[src/rtl/alu_sequencer_if.sv]
// Signal bundle between the ALU sequencer and its switches, buttons, external ALU and display.
// The sequencer takes the slave side; whatever drives the switches and hosts the ALU takes the master side.
interface alu_sequencer_if #(
    parameter int WIDTH     = 4,
    parameter int SEL_WIDTH = 4
);
    logic [WIDTH-1:0]     sw;
    logic                 btn_next;
    logic                 btn_clear;
    logic [WIDTH-1:0]     alu_a;
    logic [WIDTH-1:0]     alu_b;
    logic [SEL_WIDTH-1:0] alu_sel;
    logic [WIDTH-1:0]     alu_result;
    logic [4:0]           alu_flags;
    logic [WIDTH-1:0]     disp_value;
    logic [4:0]           disp_flags;
    logic [2:0]           state_code;
    logic                 busy;
    logic                 done;
    logic [7:0]           op_count;

    modport slave (
        input  sw, btn_next, btn_clear, alu_result, alu_flags,
        output alu_a, alu_b, alu_sel, disp_value, disp_flags,
               state_code, busy, done, op_count
    );

    modport master (
        output sw, btn_next, btn_clear, alu_result, alu_flags,
        input  alu_a, alu_b, alu_sel, disp_value, disp_flags,
               state_code, busy, done, op_count
    );
endinterface

[src/rtl/alu_sequencer.sv]
// Steps a user through entering A, B and an opcode on switches, holds them on an external ALU
// for EXEC_CYCLES cycles, then captures and displays the result and flags.
module alu_sequencer #(
    parameter int WIDTH       = 4,
    parameter int SEL_WIDTH   = 4,
    parameter int EXEC_CYCLES = 2
) (
    input logic           clk,
    input logic           rst,
    alu_sequencer_if.slave bus
);
    typedef enum logic [2:0] {
        S_A    = 3'd0,
        S_B    = 3'd1,
        S_OP   = 3'd2,
        S_EXEC = 3'd3,
        S_SHOW = 3'd4
    } state_e;

    localparam logic [3:0] EXEC_LOAD = 4'(EXEC_CYCLES - 1);

    state_e               state_q;
    logic                 btn_prev_q;
    logic [3:0]           exec_cnt_q;
    logic [WIDTH-1:0]     alu_a_q;
    logic [WIDTH-1:0]     alu_b_q;
    logic [SEL_WIDTH-1:0] alu_sel_q;
    logic [WIDTH-1:0]     result_q;
    logic [4:0]           flags_q;
    logic                 busy_q;
    logic                 done_q;
    logic [7:0]           op_count_q;

    logic                 next_edge;
    logic [7:0]           op_count_d;

    assign next_edge  = bus.btn_next & ~btn_prev_q;
    assign op_count_d = op_count_q + 8'd1;

    // The edge-detect register keeps tracking the button in every state, so a press held
    // through S_EXEC cannot turn into a late advance once the result is showing.
    always_ff @(posedge clk) begin
        if (rst) begin
            state_q    <= S_A;
            btn_prev_q <= 1'b0;
            exec_cnt_q <= '0;
            alu_a_q    <= '0;
            alu_b_q    <= '0;
            alu_sel_q  <= '0;
            result_q   <= '0;
            flags_q    <= '0;
            busy_q     <= 1'b0;
            done_q     <= 1'b0;
            op_count_q <= '0;
        end else begin
            btn_prev_q <= bus.btn_next;
            done_q     <= 1'b0;
            if (bus.btn_clear) begin
                state_q    <= S_A;
                exec_cnt_q <= '0;
                alu_a_q    <= '0;
                alu_b_q    <= '0;
                alu_sel_q  <= '0;
                result_q   <= '0;
                flags_q    <= '0;
                busy_q     <= 1'b0;
            end else begin
                case (state_q)
                    S_A: begin
                        if (next_edge) begin
                            alu_a_q <= bus.sw;
                            state_q <= S_B;
                        end
                    end
                    S_B: begin
                        if (next_edge) begin
                            alu_b_q <= bus.sw;
                            state_q <= S_OP;
                        end
                    end
                    S_OP: begin
                        if (next_edge) begin
                            alu_sel_q  <= SEL_WIDTH'(bus.sw);
                            exec_cnt_q <= EXEC_LOAD;
                            busy_q     <= 1'b1;
                            state_q    <= S_EXEC;
                        end
                    end
                    S_EXEC: begin
                        if (exec_cnt_q == 4'd0) begin
                            result_q   <= bus.alu_result;
                            flags_q    <= bus.alu_flags;
                            done_q     <= 1'b1;
                            op_count_q <= op_count_d;
                            busy_q     <= 1'b0;
                            state_q    <= S_SHOW;
                        end else begin
                            exec_cnt_q <= exec_cnt_q - 4'd1;
                        end
                    end
                    S_SHOW: begin
                        if (next_edge) begin
                            state_q <= S_A;
                        end
                    end
                    default: state_q <= S_A;
                endcase
            end
        end
    end

    // While operands are being entered the display echoes the switches.
    assign bus.disp_value = (state_q == S_EXEC || state_q == S_SHOW) ? result_q : bus.sw;
    assign bus.alu_a      = alu_a_q;
    assign bus.alu_b      = alu_b_q;
    assign bus.alu_sel    = alu_sel_q;
    assign bus.disp_flags = flags_q;
    assign bus.state_code = state_q;
    assign bus.busy       = busy_q;
    assign bus.done       = done_q;
    assign bus.op_count   = op_count_q;
endmodule

[src/flat_wrapper.sv]
// flat-port wrapper written by rule: the top's interface ports become plain ports
module alu_sequencer_flat 
#(
    parameter int WIDTH       = 4,
    parameter int SEL_WIDTH   = 4,
    parameter int EXEC_CYCLES = 2
)
  (clk, rst, bus_sw, bus_btn_next, bus_btn_clear, bus_alu_result, bus_alu_flags, bus_alu_a, bus_alu_b, bus_alu_sel, bus_disp_value, bus_disp_flags, bus_state_code, bus_busy, bus_done, bus_op_count);
  alu_sequencer_if #(.WIDTH(WIDTH), .SEL_WIDTH(SEL_WIDTH)) bus_i ();
  input logic clk;
  input logic rst;
  input wire logic [$bits(bus_i.sw)-1:0] bus_sw;
  input wire logic [$bits(bus_i.btn_next)-1:0] bus_btn_next;
  input wire logic [$bits(bus_i.btn_clear)-1:0] bus_btn_clear;
  input wire logic [$bits(bus_i.alu_result)-1:0] bus_alu_result;
  input wire logic [$bits(bus_i.alu_flags)-1:0] bus_alu_flags;
  output wire logic [$bits(bus_i.alu_a)-1:0] bus_alu_a;
  output wire logic [$bits(bus_i.alu_b)-1:0] bus_alu_b;
  output wire logic [$bits(bus_i.alu_sel)-1:0] bus_alu_sel;
  output wire logic [$bits(bus_i.disp_value)-1:0] bus_disp_value;
  output wire logic [$bits(bus_i.disp_flags)-1:0] bus_disp_flags;
  output wire logic [$bits(bus_i.state_code)-1:0] bus_state_code;
  output wire logic [$bits(bus_i.busy)-1:0] bus_busy;
  output wire logic [$bits(bus_i.done)-1:0] bus_done;
  output wire logic [$bits(bus_i.op_count)-1:0] bus_op_count;
  assign bus_i.sw = bus_sw;
  assign bus_i.btn_next = bus_btn_next;
  assign bus_i.btn_clear = bus_btn_clear;
  assign bus_i.alu_result = bus_alu_result;
  assign bus_i.alu_flags = bus_alu_flags;
  assign bus_alu_a = bus_i.alu_a;
  assign bus_alu_b = bus_i.alu_b;
  assign bus_alu_sel = bus_i.alu_sel;
  assign bus_disp_value = bus_i.disp_value;
  assign bus_disp_flags = bus_i.disp_flags;
  assign bus_state_code = bus_i.state_code;
  assign bus_busy = bus_i.busy;
  assign bus_done = bus_i.done;
  assign bus_op_count = bus_i.op_count;
  alu_sequencer #(.WIDTH(WIDTH), .SEL_WIDTH(SEL_WIDTH), .EXEC_CYCLES(EXEC_CYCLES)) u_core (.clk(clk), .rst(rst), .bus(bus_i));
endmodule
[config.mk]
export PLATFORM = ihp-sg13g2
export DESIGN_NAME = alu_sequencer_flat
export DESIGN_NICKNAME = d
export VERILOG_FILES = /design/src/rtl/alu_sequencer_if.sv /design/src/rtl/alu_sequencer.sv /design/src/flat_wrapper.sv
export SDC_FILE = /design/constraint.sdc
export NUM_CORES = 1
export LEC_CHECK = 0
export BUFFER_PORTS_ARGS = -buffer_cell sg13g2_buf_2
export CAP_MARGIN = 15
export CORE_AREA = 18 18 103 106
export CTS_CLUSTER_SIZE = 5
export DETAILED_ROUTE_END_ITERATION = 12
export DIE_AREA = 0 0 121 124
export PLACE_DENSITY = 0.75
export RECOVER_POWER = 100
export REMOVE_ABC_BUFFERS = 1
export SLEW_MARGIN = 20
export SYNTH_ARGS = -nofsm -noshare
export SYNTH_HDL_FRONTEND = slang
export SYNTH_SLANG_ARGS = --single-unit
[constraint.sdc]
create_clock -name clk -period 3.3 [get_ports clk]
set_clock_uncertainty 0.1 [all_clocks]
set_input_delay 0.495 -clock clk [delete_from_list [all_inputs] [get_ports clk]]
set_output_delay 0.495 -clock clk [all_outputs]
set_load 0.02 [all_outputs]
* Word level (Yosys, flattened, before mapping)
Index checks and enable logic that the tools add are counted.
** Storage, ports and cells
- Register bits after elaboration :: 39
- Bits in latches :: 0
- RAM bits :: 0
- ROM bits :: 0
- Output and inout bits :: 34
- Word-level logic and storage cells :: 55
- Memories :: 0
** Operators by class
- Add/subtract/negate cells :: 2
- Multipliers :: 0
- Divide/modulo/power cells :: 0
- $lt $le $gt $ge :: 0
- Equality and inequality tests :: 10
- Shifts and indexed selects :: 0
- Muxes and demuxes :: 14
- Bitwise gates (word level) :: 4
- Reductions and logical operators :: 14
** Operator list (count)
- 2-to-1 mux 3 bit :: 5
- one-hot mux 3 bit (5 select lines) :: 1
- 2-to-1 mux 4 bit :: 3
- != test 2 x 1 -> 1 bit (second input constant) :: 5
- AND reduction 3 bit :: 3
- adder 8 x 1 -> 8 bit (second input constant) :: 1
- one-hot mux 4 bit (2 select lines) :: 1
- AND reduction 2 bit :: 4
- == test 3 x 2 -> 1 bit (second input constant) :: 2
- AND reduction 5 bit :: 1
- logical NOT 4 bit :: 1
- subtractor 4 x 1 -> 4 bit (second input constant) :: 1
- == test 3 x 1 -> 1 bit (second input constant) :: 1
- == test 3 bit (second input constant) :: 1
- logical NOT 3 bit :: 1
- 2-to-1 mux 1 bit :: 3
- inverter 1 bit :: 3
- OR reduction 3 bit :: 1
- != test 2 bit (second input constant) :: 1
- one-hot mux 1 bit (2 select lines) :: 1
- nonzero test 2 bit :: 1
- OR reduction 2 bit :: 1
- AND 1 bit :: 1
- logical OR 1 bit :: 1

* Depth between registers and ports, before layout
Gate-level depths: netlist of run 1.
- Word-level depth :: 4
- Mapped depth :: 6
- Gate-level depth less buffers :: 4

* Worst setup path after synthesis of run 1
No wires, ideal clock.
- Path type :: reg2out
- Start point :: register u_core.state_q[1] (netlist: u_core.bus.state_code[1])
- End point :: output port bus_disp_value[0]
- Data arrival time :: 1005 ps
- Setup slack :: 1700 ps
- Stages on the path, launching flop included :: 6
- Cells stage by stage :: dfrbpq_1 buf_16 nand3b_1 buf_4 nand2_1 mux2_1
** On the way
- Word-level cells in the longest chain between the ends :: 3
- Elaborated cells on any way between the ends :: 4
- Classes of those cells :: eq/ne: 2; mux: 1; reduce/logical: 1
** RTL lines
- start: declaration :: RTL line alu_sequencer.sv:22 : state_e state_q;
- start signal: assignment :: RTL line alu_sequencer.sv:44 : state_q <= S_A;
- start signal: assignment :: RTL line alu_sequencer.sv:59 : state_q <= S_A;
- start signal: assignment :: RTL line alu_sequencer.sv:72 : state_q <= S_B;
- == test 3 x 2 -> 1 bit or == test 3 bit (tied branches) :: RTL line alu_sequencer.sv:113 : assign bus.disp_value = (state_q == S_EXEC || state_q == S_SHOW) ? result_q : bus.sw;
- logical OR 1 bit (*) :: RTL line alu_sequencer.sv:113
- 2-to-1 mux 4 bit (*) :: RTL line alu_sequencer.sv:113
- end: declaration :: RTL line flat_wrapper.sv:20 : output wire logic [$bits(bus_i.disp_value)-1:0] bus_disp_value;
Every way passes the cells marked *; elsewhere a longest branch is shown, timed or not.

* Worst setup path in the final report of run 1
Same ends and word-level chain as after synthesis.

==> results.py, run 1 <==
metrics = {
    "outcome": {
        "run_status": "completed",
    },
    "routing": {
        "via_per_inst": 5.28,
        "firstDrtPassIters": 4,
        "dr_wl_metal3_um": 2460,
        "drt_iter0_drc": 107,
        "ant_nets": 0,
        "wl_metal4_um": 134,
        "via_count": 1552,
        "wl_metal2_um": 3720,
        "post_drt_wl_per_cell_um": 21.5,
        "wl_um": 6320,
        "highest_layer": "Metal5",
        "drc_errors": 0,
    },
    "power": {
        "p_sw_share_pct": 14.1,
        "p_per_area_nw_per_um2": 213,
        "ir_drop_v": 0.00144,
        "internal_power_uw": 756,
        "cellLeakagePower_nw": 212,
        "p_switching_uw": 124,
        "combPwrFrac_pct": 4.2,
        "sequentialPowerShare_pct": 73.0,
        "clockPowerShare_pct": 22.9,
    },
    "placed_design": {
        "hpwl_um": 5040,
        "placed_cells": 284,
        "gp_congestion": 0.485,
        "io_buffers": 50,
        "post-place-ws_ns": 1.63,
    },
    "sta": {
        "worst-slew-pin-transition_ns": 0.696,
        "hold_violations": 0,
        "setup_tns_ns": 0,
        "relSlewSlack_pct": 72.2,
        "rsz0062_at_grt": "false",
        "fin_crit_ns": 1.80,
        "slew_viol_final": 0,
        "worst_hold_slack_ns": 0.199,
        "worst_slack_ns": 1.50,
        "drv_fanout": 0,
        "finalSetupViolCount": 0,
        "period_share_pct": 54.6,
        "clock.fmax_ghz": 0.555,
    },
    "setup_path": {
        "worstPathRequired_ns": 2.70,
        "crit_slowest_cell": "nand3b_1",
        "crit_chain": "nand3b_1, nand2_1, mux2_1, buf_1",
        "cp.arrival_ns": 1.21,
        "crit_path_max_incr_delay_ns": 0.26,
        "start_kind": "flip-flop",
        "path_buf_inv": 1,
        "path_class": "reg2out",
        "worst_setup_path_end_kind": "output pin",
        "cp_max_fo": 7,
        "critPathTopFamily": "simple AND/OR/NAND/NOR gates",
    },
    "floorplan": {
        "taps": 0,
        "die_height_um": 124,
        "die_x_um": 121,
        "dieArea_um2": 15000,
        "ios": 51,
        "row_count": 23,
        "coreArea_um2": 7340,
        "start_util_pct": 47.2,
    },
    "flow_run": {
        "drv_cap": 0,
    },
    "synth": {
        "synth_seq_area_share_pct": 55.1,
        "synthesis.area_um2": 3470,
        "synth_cell_types": 29,
        "synthFlopType": "dfrbpq_1",
        "avgSynthCellArea_um2": 17.8,
        "synthCells": 195,
        "synth_most_common_cell": "dfrbpq_1",
        "synth_area_leaders": "dfrbpq_1 55%, nand2_1 7.1%, a21oi_1 6.8%",
        "synthTopCellsByCount": "39 x dfrbpq_1, 34 x nand2_1, 26 x a21oi_1",
        "synth_seq_cells": 39,
        "yosys_warnings": 1,
        "yosysTopAreaCellShare_pct": 55.1,
        "synth_top_area_cell": "dfrbpq_1",
    },
    "cells_and_area": {
        "syn2layout_area_growth_pct": 19.3,
        "final_layout_size_suffix_gt1_share_pct": 8.16,
        "num-nets-final": 312,
        "final_cells": 294,
        "num_antenna_cells": 0,
    },
    "cts": {
        "cts_tree": "built",
        "post_cts_resized": 0,
        "hold_buffers": 0,
        "cts_setup_buffers": 0,
        "cts.sinks": 39,
        "numCtsBuffers": 9,
        "clk_pin_slew_worst_paths_ns": 0.04,
        "clk_latency_ns": 0.22,
        "cts_root_buffer": "buf_4",
        "htreeDepth": 3,
        "clockBufferDepth": 2,
    },
    "min_path": {
        "hold_path_class": "reg2reg",
    },
    "grt": {
        "antenna_found_initial": 0,
        "first_global_vias": 1587,
        "overflow": 0,
        "grt_usage_pct": 6.15,
        "grt_pass1_wl_um": 10100,
        "grt_max_degree": 9,
    },
}
[flip-flops by register name (all words and copies together), names as in the netlist]
| name | flops |
|---|---|
| u_core.bus.alu_b | 4 |
| u_core.bus.op_count | 8 |
| u_core.bus.disp_flags | 5 |
| u_core.bus.alu_a | 4 |
| u_core.exec_cnt_q | 4 |
| u_core.btn_prev_q | 1 |
| u_core.result_q | 4 |
| u_core.bus.state_code | 3 |
| u_core.bus.busy | 1 |
| u_core.bus.alu_sel | 4 |
| u_core.bus.done | 1 |
[cells by family (layout without fill, tap and decap cells)]
family	after synthesis	in the layout	share of synthesized area (%)
other	1	39	0.209
buffers and inverters	17	78	5.70
xor gates and xnor gates	6	6	2.51
AOI/OAI and AO/OA	32	32	8.52
muxes	6	6	3.14
and+or+nand+nor	94	94	24.8
DFF	39	39	55.1
[final timing paths]
check                           cells after the start  slack [ns]                                  start                                     to
worst min-delay path                                2        0.20  u_core.bus.disp_flags[1]$_SDFFE_PP0P_  u_core.bus.disp_flags[1]$_SDFFE_PP0P_
worst min register to register                      2        0.20  u_core.bus.disp_flags[1]$_SDFFE_PP0P_  u_core.bus.disp_flags[1]$_SDFFE_PP0P_
worst max register to register                      5        1.69  u_core.bus.state_code[1]$_SDFFE_PP0P_    u_core.bus.op_count[7]$_SDFFE_PP0P_
worst max-delay path                                4        1.50  u_core.bus.state_code[1]$_SDFFE_PP0P_                      bus_disp_value[0]
[stage by stage]
| stage | util [%] | area (um^2) | power [mW] |
|---|---|---|---|
| final | 56.3 | 4140 | 0.881 |
| after global placement | 56.1 | 4120 | 0.687 |
| after global routing | 56.3 | 4140 | 0.913 |
| after CTS | 58.0 | 4260 | 0.890 |
| after detailed placement | 56.1 | 4120 | 0.688 |
| after floorplan | - | 3580 | 0.670 |
[layout by cell type (no fill, tap or decap)]
cell | synthesis | layout
buf_4 | 2 | 9
nor2_1 | 14 | 15
tiehi | 1 | 39
xnor2_1 | 6 | 6
or4_1 | 2 | 2
nor3_2 | 1 | 1
mux2_1 | 6 | 6
o21ai_1 | 4 | 4
nand3b_1 | 2 | 2
buf_1 | 6 | 48
nor2b_1 | 2 | 2
nand2b_1 | 15 | 16
nor4_1 | 5 | 9
dfrbpq_1 | 39 | 39
buf_2 | 0 | 14
nor3_1 | 5 | 5
and2_1 | 1 | 1
a21o_1 | 1 | 1
a21oi_1 | 26 | 26
nand2_1 | 34 | 34
nand3_1 | 4 | 4
nand4_1 | 2 | 2
or2_1 | 1 | 1
inv_1 | 6 | 7
a22oi_1 | 1 | 1
[worst reg2reg max path, delay by kind of cell (launching register included)]
family | cells | stage delay [ns]
and+or+nand+nor | 3 | 0.83
buffers and inverters | 1 | 0.22
DFF | 1 | 0.19
muxes | 1 | 0.16
[metal layers]
layer | global-route usage, % | vias to the layer above
Metal2 | 17.1 | 661
Metal5 | 0 | -
Metal1 | - | 850
Metal3 | 8.38 | 39
Metal4 | 0 | 2
[area by class of cell]
type / count / area [um^2]
Timing Repair Buffer: 62 / 475
Multi-Input combinational cell: 138 / 1300
Clock inverter: 1 / 5.44
Inverter: 6 / 32.7
Sequential cell: 39 / 1910
Clock buffer: 9 / 131
Fill cell: 427 / 3210
Tie cell: 39 / 283
[power groups by stage]
| stage | combinational (mW) | sequential, mW | clock, mW |
|---|---|---|---|
| detailed placement | 0.0379 | 0.650 | 0 |
| global route | 0.0413 | 0.642 | 0.230 |
| global placement | 0.0373 | 0.650 | 0 |
| CTS | 0.0380 | 0.642 | 0.210 |
| floorplan | 0.0184 | 0.652 | 0 |
| finish | 0.0366 | 0.643 | 0.201 |
Note: power is estimated with default switching activity, not from simulation.
==> inputs of run 2 (changes only) <==
Settings changed: ABC_AREA from default to 1, CORE_AREA 18 18 103 106 to 18 18 102 105, DIE_AREA 0 0 121 124 to 0 0 120 123, PLACE_DENSITY 0.75 to 0.76.
Clock period 3.3 ns to 1.6 ns, I/O delays scaled along.
==> results.py, run 2 <==
metrics = {
    "routing": {
        "drc_errors": 0,
        "drt_iter0_drc": 77,
        "firstDrtPassIters": 4,
        "ant_nets": 0,
        "via_per_inst": 4.98,
        "wl_um": 5970,
        "via_count": 1548,
        "post_drt_wl_per_cell_um": 19.2,
    },
    "synth": {
        "synth_seq_cells": 39,
        "yosys.area_share.simple_pct": 16.9,
        "synth_mux_area_share_pct": 0,
        "yosys_warnings": 1,
        "yosysTopAreaCellShare_pct": 58.4,
        "synthesis.area_um2": 3270,
        "synth_compound_area_share_pct": 16.9,
        "synth_seq_area_share_pct": 58.4,
        "synthCells": 211,
        "synthFlopType": "dfrbpq_1",
        "synth_cell_types": 17,
        "synth_area_leaders": "dfrbpq_1 58%, a21oi_1 10%, o21ai_1 6.9%",
        "synthTopCellsByCount": "39 x dfrbpq_1, 39 x inv_1, 36 x a21oi_1",
        "synth_comb_area_leader": "compound AO/OA/AOI/OAI gates",
        "avgSynthCellArea_um2": 15.5,
        "synth_top_area_cell": "dfrbpq_1",
        "synthXorXnorAreaFrac_pct": 0,
    },
    "sta": {
        "relSlewSlack_pct": 87.1,
        "drv_fanout": 0,
        "setup_tns_ns": 0,
        "worst_slack_ns": 0.132,
        "slew_viol_final": 0,
        "clock.fmax_ghz": 0.681,
        "fin_crit_ns": 1.47,
        "worst-slew-pin-transition_ns": 0.324,
        "period_share_pct": 91.7,
        "rsz0062_at_grt": "false",
        "finalSetupViolCount": 0,
        "hold_violations": 0,
    },
    "placed_design": {
        "gp_congestion": 0.497,
        "io_buffers": 50,
        "post-place-ws_ns": 0.224,
        "placed_cells": 300,
        "hpwl_um": 4850,
    },
    "grt": {
        "grt_max_degree": 9,
        "grt_pass1_wl_um": 9530,
        "antenna_found_initial": 0,
        "grt_usage_pct": 5.82,
        "overflow": 0,
        "first_global_vias": 1504,
    },
    "setup_path": {
        "cp.arrival_ns": 1.13,
        "worstPathRequired_ns": 1.26,
        "crit_slowest_cell": "dfrbpq_1",
        "path_class": "reg2out",
        "cp_max_fo": 8,
        "crit_path_max_incr_delay_ns": 0.22,
        "start_kind": "flip-flop",
        "crit_chain": "nand2_1, nor2_2, inv_2, o21ai_1, buf_8, nor2_1, a21oi_1, buf_1",
        "worst_setup_path_end_kind": "output pin",
    },
    "min_path": {
        "hold_path_class": "in2reg",
    },
    "power": {
        "cellLeakagePower_nw": 186,
        "internal_power_mw": 1.56,
        "p_switching_uw": 268,
        "ir_drop_v": 0.00532,
        "clockPowerShare_pct": 22.9,
        "p_sw_share_pct": 14.7,
        "p_per_area_nw_per_um2": 445,
        "combPwrFrac_pct": 4.3,
        "sequentialPowerShare_pct": 72.7,
    },
    "floorplan": {
        "dieArea_um2": 14800,
        "die_x_um": 120,
        "ios": 51,
        "coreArea_um2": 6950,
        "die_height_um": 123,
        "row_count": 22,
        "taps": 0,
        "start_util_pct": 47.1,
    },
    "outcome": {
        "run_status": "completed",
    },
    "cells_and_area": {
        "final_cell_mix": "39 x inv_1, 39 x buf_1, 39 x tiehi",
        "final_cells": 311,
        "n_fill_cell": 415,
        "final_layout_size_suffix_gt1_share_pct": 10.6,
        "largest_register_ffs": 8,
        "syn2layout_area_growth_pct": 25.3,
        "num_antenna_cells": 0,
        "num-nets-final": 329,
    },
    "cts": {
        "hold_buffers": 0,
        "cts.sinks": 39,
        "htreeDepth": 3,
        "clk_latency_ns": 0.23,
        "numCtsBuffers": 9,
        "clk_pin_slew_worst_paths_ns": 0.04,
        "clockBufferDepth": 2,
        "cts_tree": "built",
        "cts_root_buffer": "buf_4",
    },
    "flow_run": {
        "drv_cap": 0,
    },
}
-- run 2: layout make-up --
| class | count | area [um^2] | share of cell area [%] |
|---|---|---|---|
| Tie cell | 39 | 283 | 6.90 |
| Timing Repair Buffer | 57 | 461 | 11.2 |
| Sequential cell | 39 | 1910 | 46.6 |
| Multi-Input combinational cell | 127 | 1100 | 26.7 |
| Clock inverter | 1 | 5.44 | 0.133 |
| Inverter | 39 | 214 | 5.22 |
| Clock buffer | 9 | 131 | 3.18 |
-- run 2: timing repair --
item,CTS,global route
setup buffers,1,0
gates resized for setup,0,3
endpoints found under the hold margin,0,0
endpoints found under the setup margin,4,4
-- run 2: power groups by stage --
stage / clock network [mW] / logic (mW) / registers (mW)
after floorplan: 0 / 0.0400 / 1.35
after global placement: 0 / 0.0788 / 1.34
after detailed placement: 0 / 0.0795 / 1.34
after CTS: 0.435 / 0.0799 / 1.33
after global routing: 0.474 / 0.0894 / 1.33
final: 0.419 / 0.0789 / 1.33
-- run 2: path summary, 6_finish.rpt --
kind                                                            start                                     to  slack, ns  depth (start not counted)
worst min-delay path                                 bus_alu_flags[2]  u_core.bus.disp_flags[2]$_SDFFE_PP0P_       0.08                          3
worst min register to register       u_core.bus.alu_b[0]$_SDFFE_PP0P_       u_core.bus.alu_b[0]$_SDFFE_PP0P_       0.19                          2
worst max register to register      u_core.exec_cnt_q[0]$_SDFFE_PP0P_    u_core.bus.op_count[7]$_SDFFE_PP0P_       0.21                          8
worst max-delay path            u_core.bus.state_code[1]$_SDFFE_PP0P_                      bus_disp_value[0]       0.13                          8
-- run 2: logic make-up (layout without fill, tap and decap cells) --
kind of cell | after synthesis | in the layout
AOI/OAI and AO/OA | 61 | 61
buffers and inverters | 44 | 106
DFF | 39 | 39
other | 1 | 39
and+or+nand+nor | 66 | 66
-- run 2: per-stage QoR --
stage                     hold slack (ns)  utilization [%]  cell area, um^2  power (mW)
final                              0.0758             59.1             4100        1.83
after global placement              0.175             57.7             4010        1.42
after floorplan                     0.158                -             3510        1.39
after detailed placement            0.178             57.7             4010        1.42
after CTS                          0.0693             60.0             4170        1.84
after global routing               0.0650             59.1             4100        1.89
-- run 2: worst max-delay path: cells and delay by family, from the launching register on --
kind | cells | cell delay [ns]
AOI/OAI and AO/OA | 2 | 0.13
buffers and inverters | 3 | 0.32
DFF | 1 | 0.22
and+or+nand+nor | 3 | 0.22
-- run 2: layer usage --
| metal | routed length (um) | track usage (%) | up-vias | share of wire (%) |
|---|---|---|---|---|
| Metal1 | - | - | 867 | - |
| Metal2 | 3310 | 15.3 | 668 | 55 |
| Metal3 | 2610 | 8.63 | 13 | 44 |
| Metal5 | 0 | 0 | - | 0 |
| Metal4 | 44 | 0 | 0 | 0.74 |
